===== src/rtl/cmos_cfg_seq.sv =====
// Camera bring-up sequencer: times sensor pwdn/cam_reset release, then writes each
// register-table entry over a byte-level I2C master, with optional read-back verify and retry.
module cmos_cfg_seq #(
    parameter int unsigned ADDR_W     = 16,
    parameter int unsigned REG_NUM    = 256,
    parameter logic [6:0]  DEV_ADDR   = 7'h3C,
    parameter int unsigned PWDN_CYC   = 100000,
    parameter int unsigned RST_CYC    = 100000,
    parameter int unsigned SETTLE_CYC = 1000000,
    parameter int unsigned MAX_RETRY  = 3,
    parameter int unsigned VERIFY     = 0,
    localparam int unsigned IDX_W     = (REG_NUM > 1) ? $clog2(REG_NUM) : 1
) (
    input  logic                clk,
    input  logic                rst,
    input  logic                cfg_start,
    output logic [IDX_W-1:0]    tbl_idx,
    input  logic [ADDR_W+7:0]   tbl_data,
    output logic                req,
    output logic [3:0]          cmd,
    output logic [7:0]          dout,
    input  logic [7:0]          din,
    input  logic                done,
    input  logic                slave_ack,
    output logic                pwdn,
    output logic                cam_reset,
    output logic                cfg_busy,
    output logic                cfg_done,
    output logic                cfg_err,
    output logic [IDX_W-1:0]    err_idx
);

    localparam int unsigned T_PWDN   = (PWDN_CYC > 0) ? PWDN_CYC - 1 : 0;
    localparam int unsigned T_RST    = (RST_CYC > 0) ? RST_CYC - 1 : 0;
    localparam int unsigned T_SETTLE = (SETTLE_CYC > 0) ? SETTLE_CYC - 1 : 0;
    localparam int unsigned T_MAX_A  = (T_PWDN > T_RST) ? T_PWDN : T_RST;
    localparam int unsigned T_MAX    = (T_MAX_A > T_SETTLE) ? T_MAX_A : T_SETTLE;
    localparam int unsigned TMR_W    = (T_MAX > 0) ? $clog2(T_MAX + 1) : 1;
    localparam int unsigned RTY_W    = (MAX_RETRY > 0) ? $clog2(MAX_RETRY + 1) : 1;

    localparam logic [3:0] C_START = 4'b0001;
    localparam logic [3:0] C_WRITE = 4'b0010;
    localparam logic [3:0] C_READ  = 4'b0100;
    localparam logic [3:0] C_STOP  = 4'b1000;

    typedef enum logic [4:0] {
        S_PWDN, S_RSTW, S_SETTLE, S_LOAD,
        S_W_DEV, S_W_AH, S_W_AL, S_W_DAT,
        S_R_DEV, S_R_AH, S_R_AL, S_R_RS, S_R_DAT,
        S_ABORT, S_FAIL, S_NEXT, S_DONE, S_ERR
    } state_t;

    state_t             r_state,     w_state_nxt;
    logic [TMR_W-1:0]   r_timer,     w_timer_nxt;
    logic [RTY_W-1:0]   r_retry,     w_retry_nxt;
    logic [15:0]        r_addr,      w_addr_nxt;
    logic [7:0]         r_data,      w_data_nxt;
    logic [IDX_W-1:0]   r_tbl_idx,   w_tbl_idx_nxt;
    logic               r_req,       w_req_nxt;
    logic [3:0]         r_cmd,       w_cmd_nxt;
    logic [7:0]         r_dout,      w_dout_nxt;
    logic               r_pwdn,      w_pwdn_nxt;
    logic               r_cam_reset, w_cam_reset_nxt;
    logic               r_busy,      w_busy_nxt;
    logic               r_done,      w_done_nxt;
    logic               r_err,       w_err_nxt;
    logic [IDX_W-1:0]   r_err_idx,   w_err_idx_nxt;

    // State and output registers; reset wins over everything, including an outstanding byte.
    always_ff @(posedge clk) begin
        if (rst) begin
            r_state     <= S_PWDN;
            r_timer     <= '0;
            r_retry     <= '0;
            r_addr      <= '0;
            r_data      <= '0;
            r_tbl_idx   <= '0;
            r_req       <= 1'b0;
            r_cmd       <= '0;
            r_dout      <= '0;
            r_pwdn      <= 1'b1;
            r_cam_reset <= 1'b0;
            r_busy      <= 1'b1;
            r_done      <= 1'b0;
            r_err       <= 1'b0;
            r_err_idx   <= '0;
        end else begin
            r_state     <= w_state_nxt;
            r_timer     <= w_timer_nxt;
            r_retry     <= w_retry_nxt;
            r_addr      <= w_addr_nxt;
            r_data      <= w_data_nxt;
            r_tbl_idx   <= w_tbl_idx_nxt;
            r_req       <= w_req_nxt;
            r_cmd       <= w_cmd_nxt;
            r_dout      <= w_dout_nxt;
            r_pwdn      <= w_pwdn_nxt;
            r_cam_reset <= w_cam_reset_nxt;
            r_busy      <= w_busy_nxt;
            r_done      <= w_done_nxt;
            r_err       <= w_err_nxt;
            r_err_idx   <= w_err_idx_nxt;
        end
    end

    always_comb begin
        w_state_nxt     = r_state;
        w_timer_nxt     = '0;
        w_retry_nxt     = r_retry;
        w_addr_nxt      = r_addr;
        w_data_nxt      = r_data;
        w_tbl_idx_nxt   = r_tbl_idx;
        w_req_nxt       = 1'b0;
        w_cmd_nxt       = r_cmd;
        w_dout_nxt      = r_dout;
        w_pwdn_nxt      = r_pwdn;
        w_cam_reset_nxt = r_cam_reset;
        w_busy_nxt      = r_busy;
        w_done_nxt      = r_done;
        w_err_nxt       = r_err;
        w_err_idx_nxt   = r_err_idx;

        case (r_state)
            S_PWDN: begin
                if (r_timer == TMR_W'(T_PWDN)) begin
                    w_state_nxt = S_RSTW;
                    w_pwdn_nxt  = 1'b0;
                end else begin
                    w_timer_nxt = r_timer + TMR_W'(1);
                end
            end
            S_RSTW: begin
                if (r_timer == TMR_W'(T_RST)) begin
                    w_state_nxt     = S_SETTLE;
                    w_cam_reset_nxt = 1'b1;
                end else begin
                    w_timer_nxt = r_timer + TMR_W'(1);
                end
            end
            S_SETTLE: begin
                if (r_timer == TMR_W'(T_SETTLE)) w_state_nxt = S_LOAD;
                else                             w_timer_nxt = r_timer + TMR_W'(1);
            end
            // First cycle lets the table ROM catch up with tbl_idx; second cycle latches it.
            S_LOAD: begin
                if (r_timer == '0) begin
                    w_timer_nxt = TMR_W'(1);
                end else begin
                    w_addr_nxt  = 16'(tbl_data[ADDR_W+7:8]);
                    w_data_nxt  = tbl_data[7:0];
                    w_state_nxt = S_W_DEV;
                end
            end
            S_W_DEV: if (done) w_state_nxt = !slave_ack ? S_ABORT : ((ADDR_W == 16) ? S_W_AH : S_W_AL);
            S_W_AH:  if (done) w_state_nxt = slave_ack ? S_W_AL : S_ABORT;
            S_W_AL:  if (done) w_state_nxt = slave_ack ? S_W_DAT : S_ABORT;
            // The data byte already carries STOP, so a NACK here skips the abort byte.
            S_W_DAT: if (done) w_state_nxt = !slave_ack ? S_FAIL : ((VERIFY != 0) ? S_R_DEV : S_NEXT);
            S_R_DEV: if (done) w_state_nxt = !slave_ack ? S_ABORT : ((ADDR_W == 16) ? S_R_AH : S_R_AL);
            S_R_AH:  if (done) w_state_nxt = slave_ack ? S_R_AL : S_ABORT;
            S_R_AL:  if (done) w_state_nxt = slave_ack ? S_R_RS : S_ABORT;
            S_R_RS:  if (done) w_state_nxt = slave_ack ? S_R_DAT : S_ABORT;
            S_R_DAT: if (done) w_state_nxt = (din == r_data) ? S_NEXT : S_FAIL;
            S_ABORT: if (done) w_state_nxt = S_FAIL;
            S_FAIL: begin
                if (r_retry < RTY_W'(MAX_RETRY)) begin
                    w_retry_nxt = r_retry + RTY_W'(1);
                    w_state_nxt = S_W_DEV;
                end else begin
                    w_err_nxt     = 1'b1;
                    w_err_idx_nxt = r_tbl_idx;
                    w_busy_nxt    = 1'b0;
                    w_state_nxt   = S_ERR;
                end
            end
            S_NEXT: begin
                w_retry_nxt = '0;
                if (r_tbl_idx == IDX_W'(REG_NUM - 1)) begin
                    w_done_nxt  = 1'b1;
                    w_busy_nxt  = 1'b0;
                    w_state_nxt = S_DONE;
                end else begin
                    w_tbl_idx_nxt = r_tbl_idx + IDX_W'(1);
                    w_state_nxt   = S_LOAD;
                end
            end
            S_DONE, S_ERR: begin
                if (cfg_start) begin
                    w_done_nxt    = 1'b0;
                    w_err_nxt     = 1'b0;
                    w_err_idx_nxt = '0;
                    w_retry_nxt   = '0;
                    w_tbl_idx_nxt = '0;
                    w_busy_nxt    = 1'b1;
                    w_state_nxt   = S_LOAD;
                end
            end
            default: w_state_nxt = S_PWDN;
        endcase

        // Each byte state fires its single request on entry, so req can never repeat before done.
        if (w_state_nxt != r_state) begin
            case (w_state_nxt)
                S_W_DEV, S_R_DEV: begin w_req_nxt = 1'b1; w_cmd_nxt = C_START | C_WRITE; w_dout_nxt = {DEV_ADDR, 1'b0}; end
                S_W_AH,  S_R_AH:  begin w_req_nxt = 1'b1; w_cmd_nxt = C_WRITE;           w_dout_nxt = r_addr[15:8];     end
                S_W_AL,  S_R_AL:  begin w_req_nxt = 1'b1; w_cmd_nxt = C_WRITE;           w_dout_nxt = r_addr[7:0];      end
                S_W_DAT:          begin w_req_nxt = 1'b1; w_cmd_nxt = C_WRITE | C_STOP;  w_dout_nxt = r_data;           end
                S_R_RS:           begin w_req_nxt = 1'b1; w_cmd_nxt = C_START | C_WRITE; w_dout_nxt = {DEV_ADDR, 1'b1}; end
                S_R_DAT:          begin w_req_nxt = 1'b1; w_cmd_nxt = C_READ | C_STOP;   w_dout_nxt = 8'h00;            end
                S_ABORT:          begin w_req_nxt = 1'b1; w_cmd_nxt = C_STOP;            w_dout_nxt = 8'h00;            end
                default: ;
            endcase
        end
    end

    assign tbl_idx   = r_tbl_idx;
    assign req       = r_req;
    assign cmd       = r_cmd;
    assign dout      = r_dout;
    assign pwdn      = r_pwdn;
    assign cam_reset = r_cam_reset;
    assign cfg_busy  = r_busy;
    assign cfg_done  = r_done;
    assign cfg_err   = r_err;
    assign err_idx   = r_err_idx;

endmodule

===== config.mk =====
export PLATFORM = asap7
export DESIGN_NAME = cmos_cfg_seq
export DESIGN_NICKNAME = d
export VERILOG_FILES = /design/src/rtl/cmos_cfg_seq.sv
export SDC_FILE = /design/constraint.sdc
export NUM_CORES = 1
export LEC_CHECK = 0
export ABC_AREA = 1
export BUFFER_PORTS_ARGS = -buffer_cell BUFx2_ASAP7_75t_R
export CORE_MARGIN = 0.75
export CORE_UTILIZATION = 60
export CORNER = TC
export DETAILED_ROUTE_END_ITERATION = 8
export GPL_ROUTABILITY_DRIVEN = 0
export GPL_TIMING_DRIVEN = 0
export HOLD_SLACK_MARGIN = 8.0
export PLACE_DENSITY = 0.91
export SLEW_MARGIN = 20
export SYNTH_ARGS = -nofsm -noshare
export SYNTH_HDL_FRONTEND = slang
export SYNTH_SLANG_ARGS = --single-unit

===== constraint.sdc =====
# times in ps, capacitances in fF
create_clock -name clk -period 430 [get_ports clk]
set_input_delay 0 -clock clk [delete_from_list [all_inputs] [get_ports clk]]
set_output_delay 0 -clock clk [all_outputs]
set_load 1 [all_outputs]

# Word level (Yosys, flattened, before mapping)
# Cells that the tools add are included.
# totals
ff_bits	85
elab_cells	136
# classes
eq_ne	37
add_sub_neg	3
muxes	51
n_reduce_logical	27
n_bitwise	2
magnitude_cmp	1
# ops
op	count
$mux 5	17
$pmux 5 s17	1
$eq 5x4->1 const B	14
$pmux 20 s3	1
$pmux 8 s6	1
$eq 5x3->1 const B	8
$mux 20	2
$pmux 8 s2	2
$mux 8	3
$add 20x1->20 const B	1
$eq 20x17->1 const B	1
$eq 20x20->1 const B	1
$logic_not 20->1	1
$pmux 4 s5	1
$reduce_or 2->1	7
$mux 4	3
$reduce_and 3->1	4
$mux 1	11
$eq 5x2->1 const B	2
$eq 5x5->1 const B	2
$ne 2x2->1 const B	5
$reduce_and 2->1	5
$reduce_or 10->1	1
$mux 3	3
20 further kinds	24

# Depth between registers and ports, before layout
# Gate-level depths: netlist of run 1.
# depth
ltp_word	8
depth_mapped	17
depth_no_buf	16

# Worst setup path after synthesis of run 1
# Ideal clock, no wire load.
# synth_path
kind	register to register
from	register r_tbl_idx[0], in the netlist tbl_idx[0]
to	register r_dout[3], in the netlist dout[3]
synth_period_minus_slack_ps	395.2
slack_ps	34.8
t_required_ps	409.1
path_buffers	0
setup_time_ps	20.9
arrival_ps	374.3
path_stages_with_launch	15
cell_sequence	DFFHQNx1 > NOR2x2 > NAND2x2 > NOR2x2 > NAND2x2 > NOR2x1 > AOI21x1 > NOR2x1 > NAND2x1 > NOR2x2 > INVx4 > NAND2x1 > OAI21x1 > NOR2x1 > AOI21x1
# synth_via
elab_chain_len	7
word_cells_on_any_way	21
cone_classes	eq/ne (12); mux (3); reduce/logical (6)
# synth_rtl
element	line_no	rtl
start, declared	58	logic [IDX_W-1:0] r_tbl_idx, w_tbl_idx_nxt;
start signal, assigned	93	r_tbl_idx <= w_tbl_idx_nxt;
$eq 8x8->1 (*)	178	if (r_tbl_idx == IDX_W'(REG_NUM - 1)) begin
$mux 5 (*)	178	
$pmux 5 s17 (*)	123	case (r_state)
$eq 5x4->1 / $eq 5x3->1 (equally long branches)	203	case (w_state_nxt)
$reduce_or 2->1 (no line)	-	
$reduce_bool 6->1 (no line)	-	
$reduce_and 2->1 (no line)	-	
end signal, assigned	96	r_dout <= w_dout_nxt;
end, declared	61	logic [7:0] r_dout, w_dout_nxt;
# Every way passes the cells marked *; elsewhere a longest branch is shown, timed or not.
# A chain may end at the register's enable or synchronous reset.

# Final worst setup path of run 1
# layout_path
from	register r_timer[0]
to	register r_timer[16]
# layout_via
elab_chain_len	3
word_cells_on_any_way	6
cone_classes	add/sub (1); eq/ne (2); mux (3)
# layout_rtl
element	line_no	rtl
start, declared	54	logic [TMR_W-1:0] r_timer, w_timer_nxt;
start signal, assigned	89	r_timer <= w_timer_nxt;
$add 20x1->20 (tied with other cells)	129, 137, 142	
$mux 20, on equally long branches	125, 133, 141	
$pmux 20 s3 (*)	123	
# Marks and branches as above.

==> flow_metrics.py, run 1 <==
metrics = {
    "timing": {
        "setup_violations": 0,
        "skew_ps": 4.544,
        "max_slew_margin_pct": 70.85,
        "slew_viol_final": 0,
        "setup_ws_ps": 14.18,
        "hold_viol_final": 0,
        "fmax_ghz": 2.405,
        "timing.final.crit_share_pct": 96.70,
        "worst_pin_slew_ps": 93.28,
        "period_needed_ps": 415.8,
    },
    "logic_synthesis": {
        "ys_async_sr_fraction_pct": 0,
        "ys_top_cells_by_count": "111 x NAND2x1, 109 x INVx1, 87 x NOR2x1, 85 x DFFHQNx1",
        "synth_area_leaders": "DFFHQNx1 30%, NAND2x1 12%, NOR2x1 9.2%",
        "syn_area_per_cell_sq_um": 0.1177,
        "synth_warnings": 1,
        "synthCells": 700,
        "syn_nets": 737,
        "yosysMostFrequentCell": "NAND2x1",
        "synth_top_cell_area_share_pct": 30.07,
        "synth_top_area_cell": "DFFHQNx1",
        "netlist_area_sq_um": 82.42,
        "ys_seq_area_share_pct": 30.07,
        "synthFlopType": "DFFHQNx1",
        "synth_cell_types": 33,
        "ys_seq_elements": 85,
    },
    "pwr": {
        "seqPwrFrac_pct": 54.5,
        "clockPowerShare_pct": 36.9,
        "ir_drop_uv": 2494,
        "p_int_w": 0.0003254,
        "swShare_pct": 23.99,
        "power.switching_w": 0.0001027,
        "combinationalPowerShare_pct": 8.5,
        "p_leak_nw": 96.30,
        "power.density_nw_per_um2": 4323,
    },
    "placed_design": {
        "portBuffers": 69,
        "dp_slack_ps": -2.565,
        "dp_hpwl_mm": 1.219,
    },
    "critical_path": {
        "crit_chain": "NOR2x1 -> NAND3x2 -> INVx2 -> NAND2x1 -> NOR2x1 -> AND2x2 -> AND3x1 -> INVx1 -> NOR2x1 -> NAND3x1 -> INVx1 -> NAND2x1 -> AND3x1",
        "start_kind": "flip-flop",
        "critical_path_class": "flip-flop to flip-flop",
        "worst_path_most_repeated_cell": "NOR2x1",
        "crit_fanout": 6,
        "worst-path-buf-inv": 3,
        "critPathSlowestCell": "DFFHQNx1",
        "endpoint_kind": "flip-flop",
        "slowest_delay_ps": 67,
        "worstPathRequired_ps": 483,
        "arrival_ps": 469,
        "critPathTopFamily": "simple AND/OR/NAND/NOR gates",
    },
    "global_routing": {
        "grt_start_max_net_pins": 15,
        "grt_pass1_wl_mm": 2.723,
        "grt_usage_pct": 11.95,
        "gr-total-overflow": 0,
        "grt_pass1_vias": 6128,
    },
    "floorplan": {
        "die_y_um": 13.22,
        "initial_utilization_pct": 60.86,
        "dieArea_sq_um": 174.8,
        "io_pins": 71,
        "fp.dieW_um": 13.22,
        "core_area_sq_um": 135.4,
        "fp-row-count": 43,
    },
    "final_layout": {
        "area_growth_pct": 20.20,
        "fin_nets": 909,
        "fin_util_pct": 73.16,
        "drive_gt1_share_pct": 36.87,
        "diodes": 0,
    },
    "route": {
        "post_drt_wl_per_cell_um": 1.718,
        "routed_wl_mm": 1.653,
        "wl_m2_um": 586,
        "routed-wl-m3_um": 881,
        "drtPass1Iterations": 4,
        "wl_m4_um": 140,
        "dr_total_vias": 6251,
        "route.antenna.remaining_nets": 0,
        "viasPerCell": 6.498,
        "drtIter0Drc": 111,
        "drcViolationCount": 0,
    },
    "cts": {
        "root_buffer": "BUFx4",
        "cts_tree": "done",
        "clock_path_buffers": 2,
        "clkTransAtPathRegs_ps": 29,
        "clock_latency_ps": 66,
        "htreeDepth": 3,
        "cts_buffers": 9,
        "clock_sinks": 85,
    },
    "flow_run": {
        "cap_violations": 0,
    },
    "outcome": {
        "status": "finished clean",
    },
    "min_path": {
        "hold_path.class": "input port to flip-flop",
    },
}
-- cell families after synthesis --
family,count (synthesis),synth area share [%]
XOR/XNOR,7,1.362
buffers and inverters,146,9.482
flip-flops,85,30.07
AND/OR/NAND/NOR,328,40.95
AO/OA/AOI/OAI,134,18.13
-- final timing paths --
| check | slack [ps] | cells after the start | from | endpoint |
|---|---|---|---|---|
| max | 14 | 13 | r_timer[0]$_SDFF_PP0_ | r_timer[16]$_SDFF_PP0_ |
| max reg2reg | 14 | 13 | r_timer[0]$_SDFF_PP0_ | r_timer[16]$_SDFF_PP0_ |
| min | 12 | 5 | tbl_data[5] | r_data[5]$_SDFFE_PP0P_ |
| min reg2reg | 53 | 1 | cfg_busy$_SDFFE_PP1P_ | cfg_busy$_SDFFE_PP1P_ |
-- through the flow --
step	area (sq um)	hold WS, ps	total power, W	TNS (ps)	instances
finish	99.07	11.92	0.0004283	0	962
global route	99.07	9.216	0.0004372	-1.109	962
CTS	97.98	10.27	0.0004270	0	951
detailed placement	89.96	23.84	0.0002693	-3.156	855
global placement	89.96	24.76	0.0002688	0	855
floorplan	82.42	-1.894	0.0002606	0	700
-- routing by layer --
layer / track usage [%] / share of wire (%) / up-vias
M7: 0 / 0 / -
M6: 0 / 0 / 0
M5: 3.600 / 2.6 / 0
M4: 2.704 / 8.5 / 47
M3: 26.41 / 53 / 333
M2: 25.09 / 35 / 3324
M1: - / - / 2547
-- worst min-delay path, stage by stage --
cell and delay [ps]:
BUFx2 15, BUFx2 17, BUFx2 17, OA211x2 29, BUFx2 18
-- area by class of cell --
| cell class | instances | area (sq um) |
|---|---|---|
| multi-input cells | 469 | 49.95 |
| fillers | 606 | 36.35 |
| flip-flops and latches | 85 | 24.79 |
| repair buffers | 161 | 11.93 |
| inverters | 122 | 5.599 |
| well taps | 86 | 2.508 |
| plain buffers | 24 | 2.216 |
| clock buffers | 12 | 1.589 |
| clock inverters | 3 | 0.4957 |
-- cell usage in the layout, fill, tap and decap left out, types with 3 or more instances in the layout --
| cell type | Yosys | layout |
|---|---|---|
| BUFx4 | 0 | 9 |
| XOR2x2 | 7 | 7 |
| NAND2x1 | 111 | 111 |
| OR3x1 | 3 | 3 |
| DFFHQNx1 | 85 | 85 |
| NOR2x2 | 11 | 11 |
| AOI21x1 | 20 | 20 |
| AO21x1 | 18 | 18 |
| BUFx3 | 2 | 15 |
| AND2x2 | 31 | 31 |
| OA21x2 | 33 | 33 |
| NAND2x2 | 8 | 8 |
| AO32x1 | 5 | 5 |
| INVx1 | 109 | 109 |
| NOR2x1 | 87 | 87 |
| NAND3x1 | 35 | 34 |
| OA211x2 | 15 | 15 |
| OAI21x1 | 35 | 35 |
| OAI22x1 | 4 | 4 |
| NOR3x1 | 14 | 14 |
| AND3x1 | 20 | 20 |
| INVx2 | 10 | 10 |
| BUFx6f | 6 | 6 |
| BUFx2 | 16 | 164 |
-- flip-flops by register name, summed over array words and instances (netlist names) --
| name | cells |
|---|---|
| cam_reset | 1 |
| cfg_busy | 1 |
| cfg_done | 1 |
| cfg_err | 1 |
| cmd | 4 |
| dout | 8 |
| err_idx | 8 |
| pwdn | 1 |
| r_addr | 16 |
| r_data | 8 |
| r_retry | 2 |
| r_state | 5 |
| r_timer | 20 |
| req | 1 |
| tbl_idx | 8 |
-- repair_timing --
action | CTS | global route
hold buffers | 79 | 0
setup endpoints to repair | 3 | 13
pin swaps | 1 | 4
setup buffers | 2 | 11
resized for setup | 0 | 1
hold endpoints to repair | 43 | 0
-- power by group through the flow --
stage	combinational, W	clock, W	sequential (W)
finish	0.0000366	0.000158	0.000234
floorplan	0.0000169	0	0.000244
CTS	0.0000356	0.000158	0.000234
global route	0.0000381	0.000165	0.000234
global placement	0.0000249	0	0.000244
detailed placement	0.0000255	0	0.000244
No activity file was read; power rests on OpenSTA's default activity.
==> run 2, diff against run 1 <==
--- a/config.mk
+++ b/config.mk
@@ -7,7 +7,7 @@
 export LEC_CHECK = 0
 export ABC_AREA = 1
 export BUFFER_PORTS_ARGS = -buffer_cell BUFx2_ASAP7_75t_R
-export CORE_MARGIN = 0.75
+export CORE_MARGIN = 2
 export CORE_UTILIZATION = 60
 export CORNER = TC
 export DETAILED_ROUTE_END_ITERATION = 8
==> run 2 against run 1 <==
Worst setup slack worse by 1.0 ps. Clock-buffer cell count unchanged. Die area up 41%. Power about the same. Largest cell class unchanged.
==> flow_metrics.py, run 2 (synthesis gave the netlist of run 1 again) <==
metrics = {
    "flow_run": {
        "cap_violations": 0,
    },
    "placed_design": {
        "portBuffers": 69,
        "dp_hpwl_mm": 1.301,
        "dp_slack_ps": -3.497,
        "placed_area_sq_um": 89.90,
    },
    "route": {
        "dr_total_vias": 6300,
        "routed_wl_mm": 1.775,
        "drtIter0Drc": 140,
        "drtPass1Iterations": 4,
        "viasPerCell": 6.556,
        "drcViolationCount": 0,
        "post_drt_wl_per_cell_um": 1.847,
        "route.antenna.remaining_nets": 0,
    },
    "floorplan": {
        "fp.dieW_um": 15.72,
        "io_pins": 71,
        "die_y_um": 15.72,
        "core_area_sq_um": 132.3,
        "dieArea_sq_um": 247.1,
        "initial_utilization_pct": 62.31,
        "fp-row-count": 42,
    },
    "cts": {
        "clock_latency_ps": 67,
        "clock_sinks": 85,
        "htreeDepth": 3,
        "clkTransAtPathRegs_ps": 30,
        "clock_path_buffers": 2,
        "cts_buffers": 9,
        "cts_tree": "done",
        "root_buffer": "BUFx4",
    },
    "critical_path": {
        "crit_chain": "BUFx6f -> INVx4 -> NOR2x2 -> AND2x4 -> NAND2x1 -> NAND3x1 -> NOR2x1 -> NAND2x1 -> NOR2x2 -> AOI21x1 -> BUFx2 -> NAND2x1 -> OAI22x1 -> NOR2x1 -> AOI21x1",
        "reg2reg_slack_ps": 13,
        "rr_endpoint": "dout[5]$_SDFFE_PP0P_",
        "critPathCapture": "dout[5]$_SDFFE_PP0P_",
        "critPathTopFamily": "simple AND/OR/NAND/NOR gates",
        "endpoint_kind": "flip-flop",
        "crit_fanout": 8,
        "worst_path_most_repeated_cell": "NAND2x1",
        "r2r_start": "r_state[1]$_SDFF_PP0_",
        "crit_start": "r_state[1]$_SDFF_PP0_",
        "worstRegToRegCells": 15,
        "critPathSlowestCell": "DFFHQNx1",
        "arrival_ps": 471,
        "worst-path-buf-inv": 3,
        "path_depth": 15,
        "slowest_delay_ps": 58,
        "start_kind": "flip-flop",
        "critical_path_class": "flip-flop to flip-flop",
        "worstPathRequired_ps": 484,
    },
    "global_routing": {
        "grt_use_m2_pct": 17.50,
        "grt_start_max_net_pins": 16,
        "gr-total-overflow": 0,
        "grt_pass1_vias": 5948,
        "top_usage_layer": "M3",
        "grt_pass1_wl_mm": 2.794,
        "grt_use_m4_pct": 2.755,
        "grtUsagem3_pct": 19.42,
        "grt_usage_pct": 8.648,
    },
    "timing": {
        "setup_ws_ps": 13.18,
        "hold_slack_ps": 11.76,
        "hold_viol_final": 0,
        "max_slew_margin_pct": 74.24,
        "tns_ps": 0,
        "skew_ps": 4.631,
        "fmax_ghz": 2.399,
        "slew_viol_final": 0,
        "worst_pin_slew_ps": 82.45,
        "setup_violations": 0,
        "period_needed_ps": 416.8,
        "rsz0062_at_grt": "false",
        "timing.final.crit_share_pct": 96.94,
    },
    "outcome": {
        "status": "finished clean",
    },
    "pwr": {
        "power_w": 0.0004284,
        "power.density_nw_per_um2": 4310,
        "p_leak_nw": 96.10,
        "ir_drop_uv": 1834,
    },
    "final_layout": {
        "largest_reg_flops": 20,
        "fin_nets": 909,
        "diodes": 0,
        "fin_area_sq_um": 99.39,
        "final_cell_mix": "166 x BUFx2, 109 x INVx1, 109 x NAND2x1",
        "reg.largest.list": "r_timer x20, r_addr x16",
        "top_register": "r_timer",
        "area_growth_pct": 20.59,
        "final_common_cell": "BUFx2",
        "drive_gt1_share_pct": 37.17,
    },
    "min_path": {
        "hold_path.class": "input port to flip-flop",
    },
}
-- run 2: worst min-delay path by stage --
stage	startpoint	end	slack, ps	depth (start not counted)
floorplan	rst	r_retry[1]$_SDFFE_PP0P_	-2	1
global placement	rst	r_retry[1]$_SDFFE_PP0P_	25	2
detailed placement	rst	r_retry[1]$_SDFFE_PP0P_	26	2
CTS	tbl_data[18]	r_addr[10]$_SDFFE_PP0P_	10	5
global route	tbl_data[16]	r_addr[8]$_SDFFE_PP0P_	9	5
finish	tbl_data[13]	r_addr[5]$_SDFFE_PP0P_	12	5
-- run 2: area by class of cell --
cell class              count  area (sq um)
plain buffers              24         2.216
clock buffers              12         1.443
clock inverters             4        0.8456
fillers                   578         32.88
inverters                 122         5.599
multi-input cells         470         50.24
flip-flops and latches     85         24.79
well taps                  84         2.449
repair buffers            160         11.81
-- run 2: timing repair --
action                                  4_1_cts  5_1_grt
gates resized for setup                       0        4
hold endpoints to repair                     43        1
hold buffers                                 79        1
cloned                                        0        2
endpoints found under the setup margin        7       13
pin swaps                                     1        7
setup buffers                                 2        8
-- run 2: metrics by stage --
stage                     util (%)  cells
after floorplan                  -    700
after global placement       67.97    853
after detailed placement     67.97    853
after CTS                    74.18    950
after global routing         75.14    961
final                        75.14    961
-- run 2: layer usage --
metal	up-vias	part of all wire, %	routed length (um)
M5	0	2.0	35
M2	3344	34	612
M7	-	0	0
M6	0	0	0
M3	358	53	940
M1	2550	-	-
M4	48	11	187
-- run 2: power by group --
| part | internal [W] | switching (W) | total [W] | leakage [nW] |
|---|---|---|---|---|
| Combinational | 0.0000193 | 0.0000174 | 0.0000367 | 75.2 |
| Sequential | 0.000233 | 0.000000663 | 0.000233 | 18.6 |
| Clock | 0.0000678 | 0.0000904 | 0.000158 | 2.35 |
-- run 2: tightest hold or removal path: stages --
cell and delay (ps):
BUFx2 15, BUFx2 17, BUFx2 17, OA211x2 29, BUFx2 19
